## src/rtl/mem_port_arbiter.sv

```systemverilog
// Arbitrates the main-memory line port between I-cache refills and D-cache refills/write-backs.
// Define MEM_ARB_RR_EN for round-robin arbitration; otherwise fixed priority, D over I.
module mem_port_arbiter #(
    parameter int LINE_AW     = 28,
    parameter int LINE_W      = 128,
    parameter int TIMEOUT_CYC = 255
) (
    input  logic               clk,
    input  logic               reset,
    input  logic               reqI,
    input  logic [LINE_AW-1:0] addrI,
    output logic               respI_valid,
    output logic [LINE_W-1:0]  respI_data,
    input  logic               reqD,
    input  logic               weD,
    input  logic [LINE_AW-1:0] addrD,
    input  logic [LINE_W-1:0]  wdataD,
    output logic               respD_valid,
    output logic [LINE_W-1:0]  respD_data,
    output logic               ackD,
    output logic               mem_req,
    output logic               mem_we,
    output logic [LINE_AW-1:0] mem_addr,
    output logic [LINE_W-1:0]  mem_wdata,
    input  logic [LINE_W-1:0]  mem_rdata,
    input  logic               mem_ready,
    input  logic               mem_ack,
    output logic               timeout_err
);

    // state   | meaning
    // IDLE    | no owner; requests are sampled and one is granted
    // BUSY    | request held on the memory port, waiting for response or watchdog
    // RELEASE | one dead cycle so the finished requester can drop its level request
    typedef enum logic [1:0] {
        S_IDLE    = 2'd0,
        S_BUSY    = 2'd1,
        S_RELEASE = 2'd2
    } state_t;

    localparam int TW = $clog2(TIMEOUT_CYC + 1);

    state_t             r_state;
    state_t             w_state_nxt;
    logic               w_grant;
    logic               w_pick_d;
    logic               w_cap_rd;
    logic               w_cap_wr;
    logic               w_abort;

    logic               r_owner_d;
    logic               r_we;
    logic [LINE_AW-1:0] r_addr;
    logic [LINE_W-1:0]  r_wdata;
    logic [TW-1:0]      r_timer;
    logic               r_respI_valid;
    logic               r_respD_valid;
    logic               r_ackD;
    logic               r_timeout_err;
    logic [LINE_W-1:0]  r_respI_data;
    logic [LINE_W-1:0]  r_respD_data;

`ifdef MEM_ARB_RR_EN
    logic               r_last_d;

    // On a tie the requester that did not win last time gets the port.
    assign w_pick_d = reqD & (~reqI | ~r_last_d);

    always_ff @(posedge clk) begin
        if (reset) begin
            r_last_d <= 1'b1;
        end else if (w_grant) begin
            r_last_d <= w_pick_d;
        end
    end
`else
    assign w_pick_d = reqD;
`endif

    always_ff @(posedge clk) begin
        if (reset) begin
            r_state <= S_IDLE;
        end else begin
            r_state <= w_state_nxt;
        end
    end

    always_comb begin
        w_state_nxt = r_state;
        w_grant     = 1'b0;
        w_cap_rd    = 1'b0;
        w_cap_wr    = 1'b0;
        w_abort     = 1'b0;
        case (r_state)
            S_IDLE: begin
                if (reqI | reqD) begin
                    w_grant     = 1'b1;
                    w_state_nxt = S_BUSY;
                end
            end
            S_BUSY: begin
                // A response of the wrong type never completes the transaction.
                if (!r_we && mem_ready) begin
                    w_cap_rd    = 1'b1;
                    w_state_nxt = S_RELEASE;
                end else if (r_we && mem_ack) begin
                    w_cap_wr    = 1'b1;
                    w_state_nxt = S_RELEASE;
                end else if (r_timer == TW'(TIMEOUT_CYC - 1)) begin
                    w_abort     = 1'b1;
                    w_state_nxt = S_RELEASE;
                end
            end
            S_RELEASE: begin
                w_state_nxt = S_IDLE;
            end
            default: begin
                w_state_nxt = S_IDLE;
            end
        endcase
    end

    always_ff @(posedge clk) begin
        if (reset) begin
            r_owner_d     <= 1'b0;
            r_we          <= 1'b0;
            r_addr        <= '0;
            r_wdata       <= '0;
            r_timer       <= '0;
            r_respI_valid <= 1'b0;
            r_respD_valid <= 1'b0;
            r_ackD        <= 1'b0;
            r_timeout_err <= 1'b0;
            r_respI_data  <= '0;
            r_respD_data  <= '0;
        end else begin
            r_respI_valid <= w_cap_rd & ~r_owner_d;
            r_respD_valid <= w_cap_rd & r_owner_d;
            r_ackD        <= w_cap_wr;
            r_timeout_err <= w_abort;
            if (w_grant) begin
                r_owner_d <= w_pick_d;
                r_we      <= w_pick_d & weD;
                r_addr    <= w_pick_d ? addrD : addrI;
                r_wdata   <= w_pick_d ? wdataD : '0;
                r_timer   <= '0;
            end else if (r_state == S_BUSY) begin
                r_timer   <= r_timer + 1'b1;
            end
            if (w_cap_rd && !r_owner_d) begin
                r_respI_data <= mem_rdata;
            end
            if (w_cap_rd && r_owner_d) begin
                r_respD_data <= mem_rdata;
            end
        end
    end

    assign mem_req     = (r_state == S_BUSY);
    assign mem_we      = r_we;
    assign mem_addr    = r_addr;
    assign mem_wdata   = r_wdata;
    assign respI_valid = r_respI_valid;
    assign respI_data  = r_respI_data;
    assign respD_valid = r_respD_valid;
    assign respD_data  = r_respD_data;
    assign ackD        = r_ackD;
    assign timeout_err = r_timeout_err;

endmodule

```

## config.mk

```make
export PLATFORM = asap7
export DESIGN_NAME = mem_port_arbiter
export DESIGN_NICKNAME = d
export VERILOG_FILES = /design/src/rtl/mem_port_arbiter.sv
export SDC_FILE = /design/constraint.sdc
export NUM_CORES = 1
export LEC_CHECK = 0
export BUFFER_PORTS_ARGS = -buffer_cell BUFx4_ASAP7_75t_R
export CAP_MARGIN = 10
export CORE_MARGIN = 2
export CORE_UTILIZATION = 54
export CORNER = BC
export DETAILED_ROUTE_END_ITERATION = 10
export GPL_TIMING_DRIVEN = 0
export PLACE_DENSITY_LB_ADDON = 0.1
export SLEW_MARGIN = 20
export SYNTH_ARGS = -nofsm -noshare
export SYNTH_HDL_FRONTEND = slang
export SYNTH_SLANG_ARGS = --single-unit
```

## constraint.sdc

```tcl
# times in ps, capacitances in fF
create_clock -name clk -period 250 [get_ports clk]
set_input_delay 12.5 -clock clk [delete_from_list [all_inputs] [get_ports clk]]
set_output_delay 12.5 -clock clk [all_outputs]
set_load 1 [all_outputs]
```

==> results.md, run 1 <==
* Antenna Nets Post-Route at 0
* Total wire length at 14,130 um
* CP Max Fanout at 10
* # Post-CTS Setup Buffers at 0
* Setup TNS at 0 ps
* YS warnings at 1
* Synth-to-Final Area Change at 74.04%
* Most frequent cell after synthesis: INVx1
* Library cells used by synthesis at 26
* Min Hold Slack at -15.00 ps
* GRT Util Overall at 19.03%
* Violated checks: negative hold slack
* Drt first pass iters at 7
* Worst hold path type: in2reg
* XOR/XNOR Fraction of Synth Area at less than 1%
* Final Max Tran Viols at 0
* M2 usage at between 30% and 40%
* Final Skew at around 7.8 ps
* Clk buf depth at 3
* PD cells at 16,350 nW/um2
* Clock transition at path regs at 16 ps
* Least-Margin Pin Slew at slightly above 50 ps
* 1st-iter DRT viols at 971
* Die height at 25.23 um
* Finish-stage setup viols at 0
* Required time worst endpoint at 320 ps
* GR M4 Demand/Resource at between 10% and 20%
* Setup crit end kind: register
* F_max at 4390 MHz
* Number of global-route vias before repair at 22,950
* Lkg Pwr at 283.6 nW
* Port Buf Inserts at roughly 740
* CORE AREA at between 400 and 500 um2
* GP Congestion at 0.6301
* Die ar. at 636.7 um2
* Row count at 78
* Async set-or-reset flop fraction in the synthesized netlist at 0%
* Syn avg cell area at 0.1353 um2
* Period minus WS final at 227.8 ps
* Root Buffer: BUFx4
* WP data arrival at 298 ps
* CTS HTree Levels at 2
* CP Class: reg2reg
* Post-synthesis simple-gate area fraction at 11.59%
* # hold bufs at CTS at about 560
* Cell count after synthesis at roughly 1,800
* Starting Density at between 50% and 60%
* Diodes inserted at 0
* Post-synthesis compound-gate area fraction at 22.21%
* Number of max-cap violations at 0
* Final instance area at roughly 420 um2
* Mapped cell area at ~240 um2
* Top cells by count, synth: 451 x INVx1, 428 x DFFHQNx1, 286 x NAND2x1
* Global route hottest layer: M3
* Cts bufs inserted at 48
* Syn_nets at 2,119
* Sequential area share after synthesis at around half
* Clock sinks at roughly 430
* Die Wd at 25.23 um
* Via count at between 30,000 and 40,000
* Via density at between 7 and 8
* Top post-synthesis cells by area: DFFHQNx1 51%, OA211x2 14%, NAND2x1 10%
* Mean routed wirelength per cell at 3.530 um
* Worst rel slew slack at between 80 and 90%
* Unrepaired setup endpoints after global routing: no
* Peak VDD IR at 9.338 mV
* Total gr overflow at 0
* Post-synth top area share at 51.26%
* Largest net degree at the start of global routing at 13
* Worst-Skew Late Latency at 82 ps
* Commonest register cell after synthesis: DFFHQNx1
* Critical Path Start Type: register
* CTS tree: built
* Area leader, netlist: DFFHQNx1
* Largest family of logic cells by synthesized area: compound AO/OA/AOI/OAI gates
* Hold Vio Cnt, Final at 134
* Outcome: complete, but fails checks
* Adder-cell share of the synthesized area at 0%
* DRC viols at 0
* Total power at 0.006927 W
* First-pass GRT wire length at between 10,000 and 15,000 um
* Final cycle utilization of the critical path at 91.12%
* Layout cell share with drive strength beyond 1 at 64.73%
* CTS resizes at 0
* Yosys reg bits at 428
* Dpl cell area at 323.0 um2
* M3 Use GR at between 30 and 40%
* DPL Wire Length at ~6800 um
* IO Pins at 737
* Nets at approximately 4,100
-- where the power goes --
| group | switching (W) | total (W) | internal, W |
|---|---|---|---|
| registers | 0.000126 | 0.00297 | 0.00285 |
| logic | 0.000769 | 0.00183 | 0.00106 |
| clock network | 0.00105 | 0.00213 | 0.00107 |
| total | 0.00195 | 0.00693 | 0.00498 |
-- area by class of cell --
cell class	count	area, um2
Inverter	454	19.93
Clock inverter	4	0.3208
Fill cell	791	22.09
Timing Repair Buffer	1959	164.2
Tap cell	156	4.549
Multi-Input combinational cell	773	82.61
Buffer	145	16.11
Clock buffer	82	11.14
Sequential cell	428	124.8
-- per-layer routing --
layer / wire length (um) / share of wire (%) / vias up
M4: 2718 / 19 / 1178
M2: 3213 / 23 / 15380
M3: 6445 / 46 / 4870
M7: 51 / 0.36 / -
M6: 41 / 0.29 / 28
M1: - / - / 9909
M5: 1655 / 12 / 60
-- cell families (layout without fill, tap and decap cells) --
group / Yosys count / count (layout)
simple gates: 320 / 320
buf+inv: 599 / 2644
compound gates: 451 / 451
xor+xnor: 2 / 2
flops: 428 / 428
-- worst max-delay path: stages (launching register included) --
cell	delay (ps)
DFFHQNx1	56
INVx3	16
OR4x1	33
BUFx6f	18
BUFx12f	18
BUFx12f	19
NAND2x1	9
OA211x2	21
BUFx2	14
-- metrics by stage --
step / std cells / setup WS, ps / util [%]
2_1_floorplan: 1800 / 68.73 / -
3_3_place_gp: 2691 / 49.71 / 72.46
3_5_place_dp: 2691 / 48.81 / 72.46
4_1_cts: 3333 / 41.41 / 84.12
5_1_grt: 4001 / 22.76 / 95.05
6_report: 4001 / 22.19 / 95.05
-- state kept, by name (all words and copies together) (netlist names) --
| register | flops |
|---|---|
| respI_valid | 1 |
| respD_valid | 1 |
| r_state | 2 |
| mem_we | 1 |
| respD_data | 128 |
| timeout_err | 1 |
| r_timer | 8 |
| r_owner_d | 1 |
| mem_wdata | 128 |
| ackD | 1 |
| mem_addr | 28 |
| respI_data | 128 |
-- cell usage in the layout (no fill, tap or decap), types with 20 or more instances in the layout --
cell type,count
BUFx12f,22
BUFx4f,20
AO32x1,129
BUFx8,44
NAND2x1,286
OA211x2,285
AOI211x1,28
INVx1,451
BUFx3,35
BUFx2,1318
BUFx4,740
DFFHQNx1,428
-- path summary, 6_finish.rpt --
path / from / cells after the start / end / slack, ps
max: r_state[1]$_SDFFE_PP0P_ / 8 / respD_data[58]$_SDFFE_PP0P_ / 22
min: wdataD[8] / 5 / mem_wdata[8]$_SDFFE_PP0P_ / -15
max reg2reg: r_state[1]$_SDFFE_PP0P_ / 8 / respD_data[58]$_SDFFE_PP0P_ / 22
min reg2reg: r_owner_d$_SDFFE_PP0P_ / 2 / r_owner_d$_SDFFE_PP0P_ / 54
Power figures use the tool's default switching activity.
==> run 2, diff against run 1 <==
- CORE_AREA: unset -> 1 1 24.4 24.6
- CORE_MARGIN: 2 -> unset
- CORE_UTILIZATION: 54 -> unset
- DIE_AREA: unset -> 0 0 25.4 25.6
==> run 2 against run 1 <==
  * The run still ends with negative hold slack unresolved
  * Clock-buffer cell count fell by 46
  * Register-to-register slack gained 7 ps
  * Cell count fell by 1.1%
  * Non-clock buffer count shrank 14
  * Utilization is 18 points lower
  * Combinational power down 6%
  * Highest routed layer is now M6
  * Total power is 5.1% lower
  * Setup slack improved by 7.1 ps
  * Critical endpoint is now respI_data[114]$_SDFFE_PP0P_
==> results.md, run 2 (synthesized netlist as in run 1, its figures left out) <==
* Most common cell after layout, fill and taps aside: BUFx2
* Required time worst endpoint at 311 ps (-9 ps)
* Final Skew at 8.481 ps (+0.6576 ps)
* Starting Density at 44.43% (-10 points)
* CP Class: reg2reg
* First-pass GRT wire length at 12,400 um (-17%)
* CORE AREA at 548.0 um2 (+23%)
* Worst rel slew slack at 84.95% (+0.96 points)
* PD cells at 15,620 nW/um2 (-4.5%)
* Cts bufs inserted at 23 (-52%)
* Unrepaired setup endpoints after global routing: no
* Final Core Density at 76.78% (-18 points)
* Mean routed wirelength per cell at 2.572 um (-27%)
* Clock transition at path regs at 15 ps (about the same)
* CP Max Fanout at 10 (unchanged)
* Layout Cells excl Fill at 3,958 (-1.1%)
* Buf+Inv Stages, Crit Path at 5 (unchanged)
* Drt first pass iters at 7 (unchanged)
* Worst hold path type: in2reg
* Die ar. at 650.2 um2 (+2.1%)
* GP Congestion at 0.6175 (-2.0%)
* Via density at 6.879 (-12%)
* Root Buffer: BUFx8
* Clk buf depth at 3 (unchanged)
* Die height at 25.60 um (+1.5%)
* Final cycle utilization of the critical path at 88.27% (-2.9 points)
* Final Max Tran Viols at 0 (unchanged)
* IO Pins at 737 (unchanged)
* Period minus WS final at 220.7 ps (-7.127 ps)
* Via count at 27,230 (-13%)
* GRT Util Overall at 15.20% (-3.8 points)
* Crit-path cells: INVx3 > OR4x1 > BUFx6f > BUFx12f > BUFx12f > NAND2x1 > OA211x2 > BUFx2
* Clock sinks at 428 (unchanged)
* Worst-Skew Late Latency at 73 ps (-8 ps)
* Layout cell share with drive strength beyond 1 at 64.16% (-0.57 points)
* CTS resizes at 0 (unchanged)
* # hold bufs at CTS at 550 (-1.1%)
* Outcome: complete, but fails checks
* CP max stage delay at 54 ps (-2 ps)
* Number of global-route vias before repair at 22,030 (-4.0%)
* Synth-to-Final Area Change at 72.82%
* Total gr overflow at 0 (unchanged)
* Least-Margin Pin Slew at 48.17 ps (-3.081 ps)
* Placed insts at 2,709 (+0.67%)
* Min Hold Slack at -2.246 ps (+12.75 ps)
* Critical Path Start Type: register
* WL M2 at 2972 um (-7.5%)
* # Post-CTS Setup Buffers at 0 (unchanged)
* Finish-stage setup viols at 0 (unchanged)
* WP data arrival at 282 ps (-16 ps)
* Total wire length at 10,180 um (-28%)
* Largest net degree at the start of global routing at 25 (+12)
* Most frequent CP cell: BUFx12f
* DRC viols at 0 (unchanged)
* Most frequent cells in the layout: 1,290 x BUFx2, 735 x BUFx4, 451 x INVx1, 428 x DFFHQNx1, 286 x NAND2x1
* CTS tree: built
* M3 Routed Length at 4841 um (-25%)
* F_max at 4531 MHz (+3.2%)
* Setup TNS at 0 ps (unchanged)
* Critical-path top delay cell: DFFHQNx1
* Setup crit end kind: register
* Die Wd at 25.40 um (+0.66%)
* CTS HTree Levels at 1 (-1)
* Violated checks: negative hold slack
* 1st-iter DRT viols at 480 (-51%)
* Nets at 4,089 (-0.94%)
* Hold Vio Cnt, Final at 7 (-95%)
* Diodes inserted at 0 (unchanged)
* Peak VDD IR at 9.052 mV (-3.1%)
* Lkg Pwr at 282.3 nW (-0.47%)
* Routed length on M4 at 1630 um (-40%)
* Number of max-cap violations at 0 (unchanged)
* Row count at 87 (+12%)
* Antenna Nets Post-Route at 0 (unchanged)
* Port Buf Inserts at 735 (unchanged)
* DPL Wire Length at 6088 um (-10%)
* Crit path max-delay family: buffers and inverters
run 2: tightest hold or removal path, cell delays in order:
cell      delay, ps
BUFx4            16
INVx1             5
OA211x2          17
BUFx2            13
AOI211x1          7
BUFx2            13
run 2: path summary, 6_finish.rpt:
path	from	endpoint	slack [ps]	cells after the start
setup / recovery	r_state[1]$_SDFFE_PP0P_	respI_data[114]$_SDFFE_PP0P_	29	8
hold / removal	addrI[1]	mem_addr[1]$_SDFFE_PP0P_	-2	6
setup reg to reg	r_state[1]$_SDFFE_PP0P_	respI_data[114]$_SDFFE_PP0P_	29	8
hold reg to reg	r_owner_d$_SDFFE_PP0P_	r_owner_d$_SDFFE_PP0P_	48	2
run 2: through the flow:
step	cell area [um2]	total power, W	worst slack, ps
after global placement	323.5	0.004218	50.73
after floorplan	243.5	0.003634	68.73
after global routing	420.8	0.006677	23.99
final	420.8	0.006572	29.32
after CTS	372.6	0.006233	36.22
after detailed placement	323.5	0.004225	49.35
run 2: power breakdown:
part,leakage (nW),switching [W],internal [W]
clock network,8.69,0.000932,0.000969
registers,70.0,0.000107,0.00284
logic,204,0.000673,0.00105
total,282,0.00171,0.00486
run 2: layer usage:
layer	share of wire [%]	GRT usage [%]	up-vias
M3	48	29.88	2811
M4	16	9.015	614
M2	29	29.74	13980
M7	0	0	-
M5	7.2	6.199	14
M6	0.020	0	0
M1	-	-	9809
run 2: layout make-up:
type	instances	area [um2]
Sequential cell	428	124.8
Multi-Input combinational cell	773	82.61
Clock inverter	3	0.2916
Fill cell	2186	127.2
Inverter	454	19.93
Timing Repair Buffer	1945	163.2
Buffer	145	16.11
Clock buffer	36	8.704
Tap cell	174	5.074
==> run 3, diff against run 2 <==
- CELL_PAD_IN_SITES_DETAIL_PLACEMENT: unset -> 0
- CELL_PAD_IN_SITES_GLOBAL_PLACEMENT: unset -> 1
- CORE_AREA: 1 1 24.4 24.6 -> unset
- CORE_UTILIZATION: unset -> 41
- DIE_AREA: 0 0 25.4 25.6 -> unset
==> run 3 against run 2 <==
  * The flow still finishes with violations (negative hold slack)
  * Total power up 0.33%
  * Utilization shrank 4.6 points
  * Final area up 0.22%
  * Setup slack better by 4.8 ps
  * Largest cell class unchanged
  * Highest routed layer is now M7
==> results.md, run 3 (synthesized netlist as in run 1, its figures left out) <==
* Layout cell share with drive strength beyond 1 at 64.22% (about the same)
* Antenna Nets Post-Route at 0 (unchanged)
* IO Pins at 737 (unchanged)
* Drt first pass iters at 6 (-1)
* Total gr overflow at 0 (unchanged)
* DPL Wire Length at 6223 um (+2.2%)
* WP data arrival at 277 ps (-5 ps)
* Number of max-cap violations at 0 (unchanged)
* Critical Path Start Type: register
* CTS resizes at 0 (unchanged)
* Worst setup margin at 34.08 ps (+4.765 ps)
* Clock transition at path regs at 16 ps (about the same)
* Die ar. at 695.2 um2 (+6.9%)
* Setup TNS at 0 ps (unchanged)
* Peak VDD IR at 6.847 mV (-24%)
* Row count at 89 (+2.3%)
* Final Max Tran Viols at 0 (unchanged)
* Hold Path Depth at 6 (unchanged)
* Reg2reg setup slack at 34 ps (+5 ps)
* Worst R2R Start: r_state[1]$_SDFFE_PP0P_
* Required time worst endpoint at 311 ps (about the same)
* Nets at 4,094 (+0.12%)
* Least-Margin Pin Slew at 51.36 ps (+3.187 ps)
* WL M2 at 3006 um (+1.1%)
* Diodes inserted at 0 (unchanged)
* CTS tree: built
* Min Hold Slack at -4.094 ps (-1.848 ps)
* Via density at 6.592 (-4.2%)
* Worst rel slew slack at 83.95% (-1.0 points)
* Die Wd at 26.37 um (+3.8%)
* Final Skew at 8.888 ps (+0.4077 ps)
* R2r endpoint: respI_data[109]$_SDFFE_PP0P_
* # Post-CTS Setup Buffers at 0 (unchanged)
* Dpl cell area at 323.7 um2 (about the same)
* PD cells at 15,640 nW/um2 (+0.11%)
* Via count at 26,160 (-3.9%)
* Die height at 26.37 um (+3.0%)
* Finish-stage setup viols at 0 (unchanged)
* Worst-Skew Late Latency at 73 ps (about the same)
* Violated checks: negative hold slack
* Setup crit end kind: register
* Unrepaired setup endpoints after global routing: no
* Worst hold path type: in2reg
* Root Buffer: BUFx8
* Layout Cells excl Fill at 3,968 (+0.25%)
* Pre-CTS setup slack at 50.48 ps (+1.127 ps)
* Period minus WS final at 215.9 ps (-4.764 ps)
* Number of global-route vias before repair at 21,490 (-2.5%)
* Outcome: complete, but fails checks
* Largest net degree at the start of global routing at 25 (unchanged)
* Routed length on M4 at 1374 um (-16%)
* Port Buf Inserts at 735 (unchanged)
* Hold Path End: mem_addr[6]$_SDFFE_PP0P_
* Synth-to-Final Area Change at 73.20%
* Lkg Pwr at 283.0 nW (+0.28%)
* Hold Crit Start: addrD[6]
* Final cycle utilization of the critical path at 86.37% (-1.9 points)
* M3 Routed Length at 4532 um (-6.4%)
* CP Class: reg2reg
* FILL cells at 2,691 (+23%)
* 1st-iter DRT viols at 440 (-8.3%)
* Final instance area at 421.7 um2 (+0.22%)
* Mean routed wirelength per cell at 2.417 um (-6.0%)
* CORE AREA at 583.9 um2 (+6.6%)
* Cts bufs inserted at 23 (unchanged)
* R2R depth at 8 (unchanged)
* First-pass GRT wire length at 12,280 um (-0.96%)
* CTS HTree Levels at 1 (unchanged)
* CP Max Fanout at 10 (unchanged)
* Total wire length at 9589 um (-5.8%)
* Hold Vio Cnt, Final at 25 (+18)
* Clock sinks at 428 (unchanged)
* F_max at 4631 MHz (+2.2%)
* Most frequent cells in the layout: 1,294 x BUFx2, 735 x BUFx4, 451 x INVx1, 428 x DFFHQNx1, 286 x NAND2x1
* Clk buf depth at 3 (unchanged)
* Most common cell after layout, fill and taps aside: BUFx2
* Starting Density at 41.69% (-2.7 points)
* GRT Util Overall at 14.05% (-1.2 points)
* DRC viols at 0 (unchanged)
* GP Congestion at 0.6127 (-0.78%)
* Placed insts at 2,713 (+0.15%)
==> run 3: metal layers <==
| metal | GRT usage, % | vias up | share of wire (%) |
|---|---|---|---|
| M2 | 27.88 | 13490 | 31 |
| M6 | 0 | 2 | 0.021 |
| M5 | 6.420 | 8 | 7.0 |
| M7 | 0.07194 | - | 0.052 |
| M3 | 26.53 | 2321 | 47 |
| M4 | 8.629 | 521 | 14 |
| M1 | - | 9820 | - |
==> run 3: power by group <==
part           internal [W]  switching, W
logic               0.00105      0.000652
registers           0.00284      0.000102
clock network       0.00103      0.000915
total               0.00493       0.00167
==> run 3: final cells by class <==
class                      count  area (um2)  area share (%)
buffer                       145       16.11           3.821
timing repair buffer        1950       163.6           38.80
inverter                     454       19.93           4.727
tap                          178       5.190           1.231
sequential                   428       124.8           29.60
clock inverter                 2      0.1895         0.04495
clock buffer                  38       9.244           2.192
multi-input combinational    773       82.61           19.59
==> run 3: worst max path at each step <==
stage | from | to | slack (ps)
2_1_floorplan | r_state[1]$_SDFFE_PP0P_ | respD_data[100]$_SDFFE_PP0P_ | 69
3_3_place_gp | r_state[1]$_SDFFE_PP0P_ | respI_data[94]$_SDFFE_PP0P_ | 49
3_5_place_dp | r_state[1]$_SDFFE_PP0P_ | respD_data[113]$_SDFFE_PP0P_ | 50
4_1_cts | r_state[1]$_SDFFE_PP0P_ | respI_data[106]$_SDFFE_PP0P_ | 42
5_1_grt | r_state[1]$_SDFFE_PP0P_ | respI_data[109]$_SDFFE_PP0P_ | 29
6_report | r_state[1]$_SDFFE_PP0P_ | respI_data[109]$_SDFFE_PP0P_ | 34
==> run 3: through the flow <==
stage | utilization (%) | total power (W) | hold WS [ps]
after floorplan | - | 0.003634 | 15.12
after global placement | 55.43 | 0.004224 | 32.57
after detailed placement | 55.43 | 0.004229 | 32.81
after CTS | 63.95 | 0.006303 | -38.04
after global routing | 72.21 | 0.006723 | -10.05
final | 72.21 | 0.006594 | -4.094
==> run 3: worst max-delay path, stage by stage, from the launching register on <==
cell and delay (ps):
DFFHQNx1 53, INVx3 14, OR4x1 31, BUFx6f 17, BUFx12f 17, BUFx12f 21, NAND2x1 8, OA211x2 20
BUFx2 13
==> run 3: timing repair <==
action	in CTS	in global routing
hold buffers	553	662
endpoints found under the hold margin	428	368
endpoints found under the setup margin	0	0
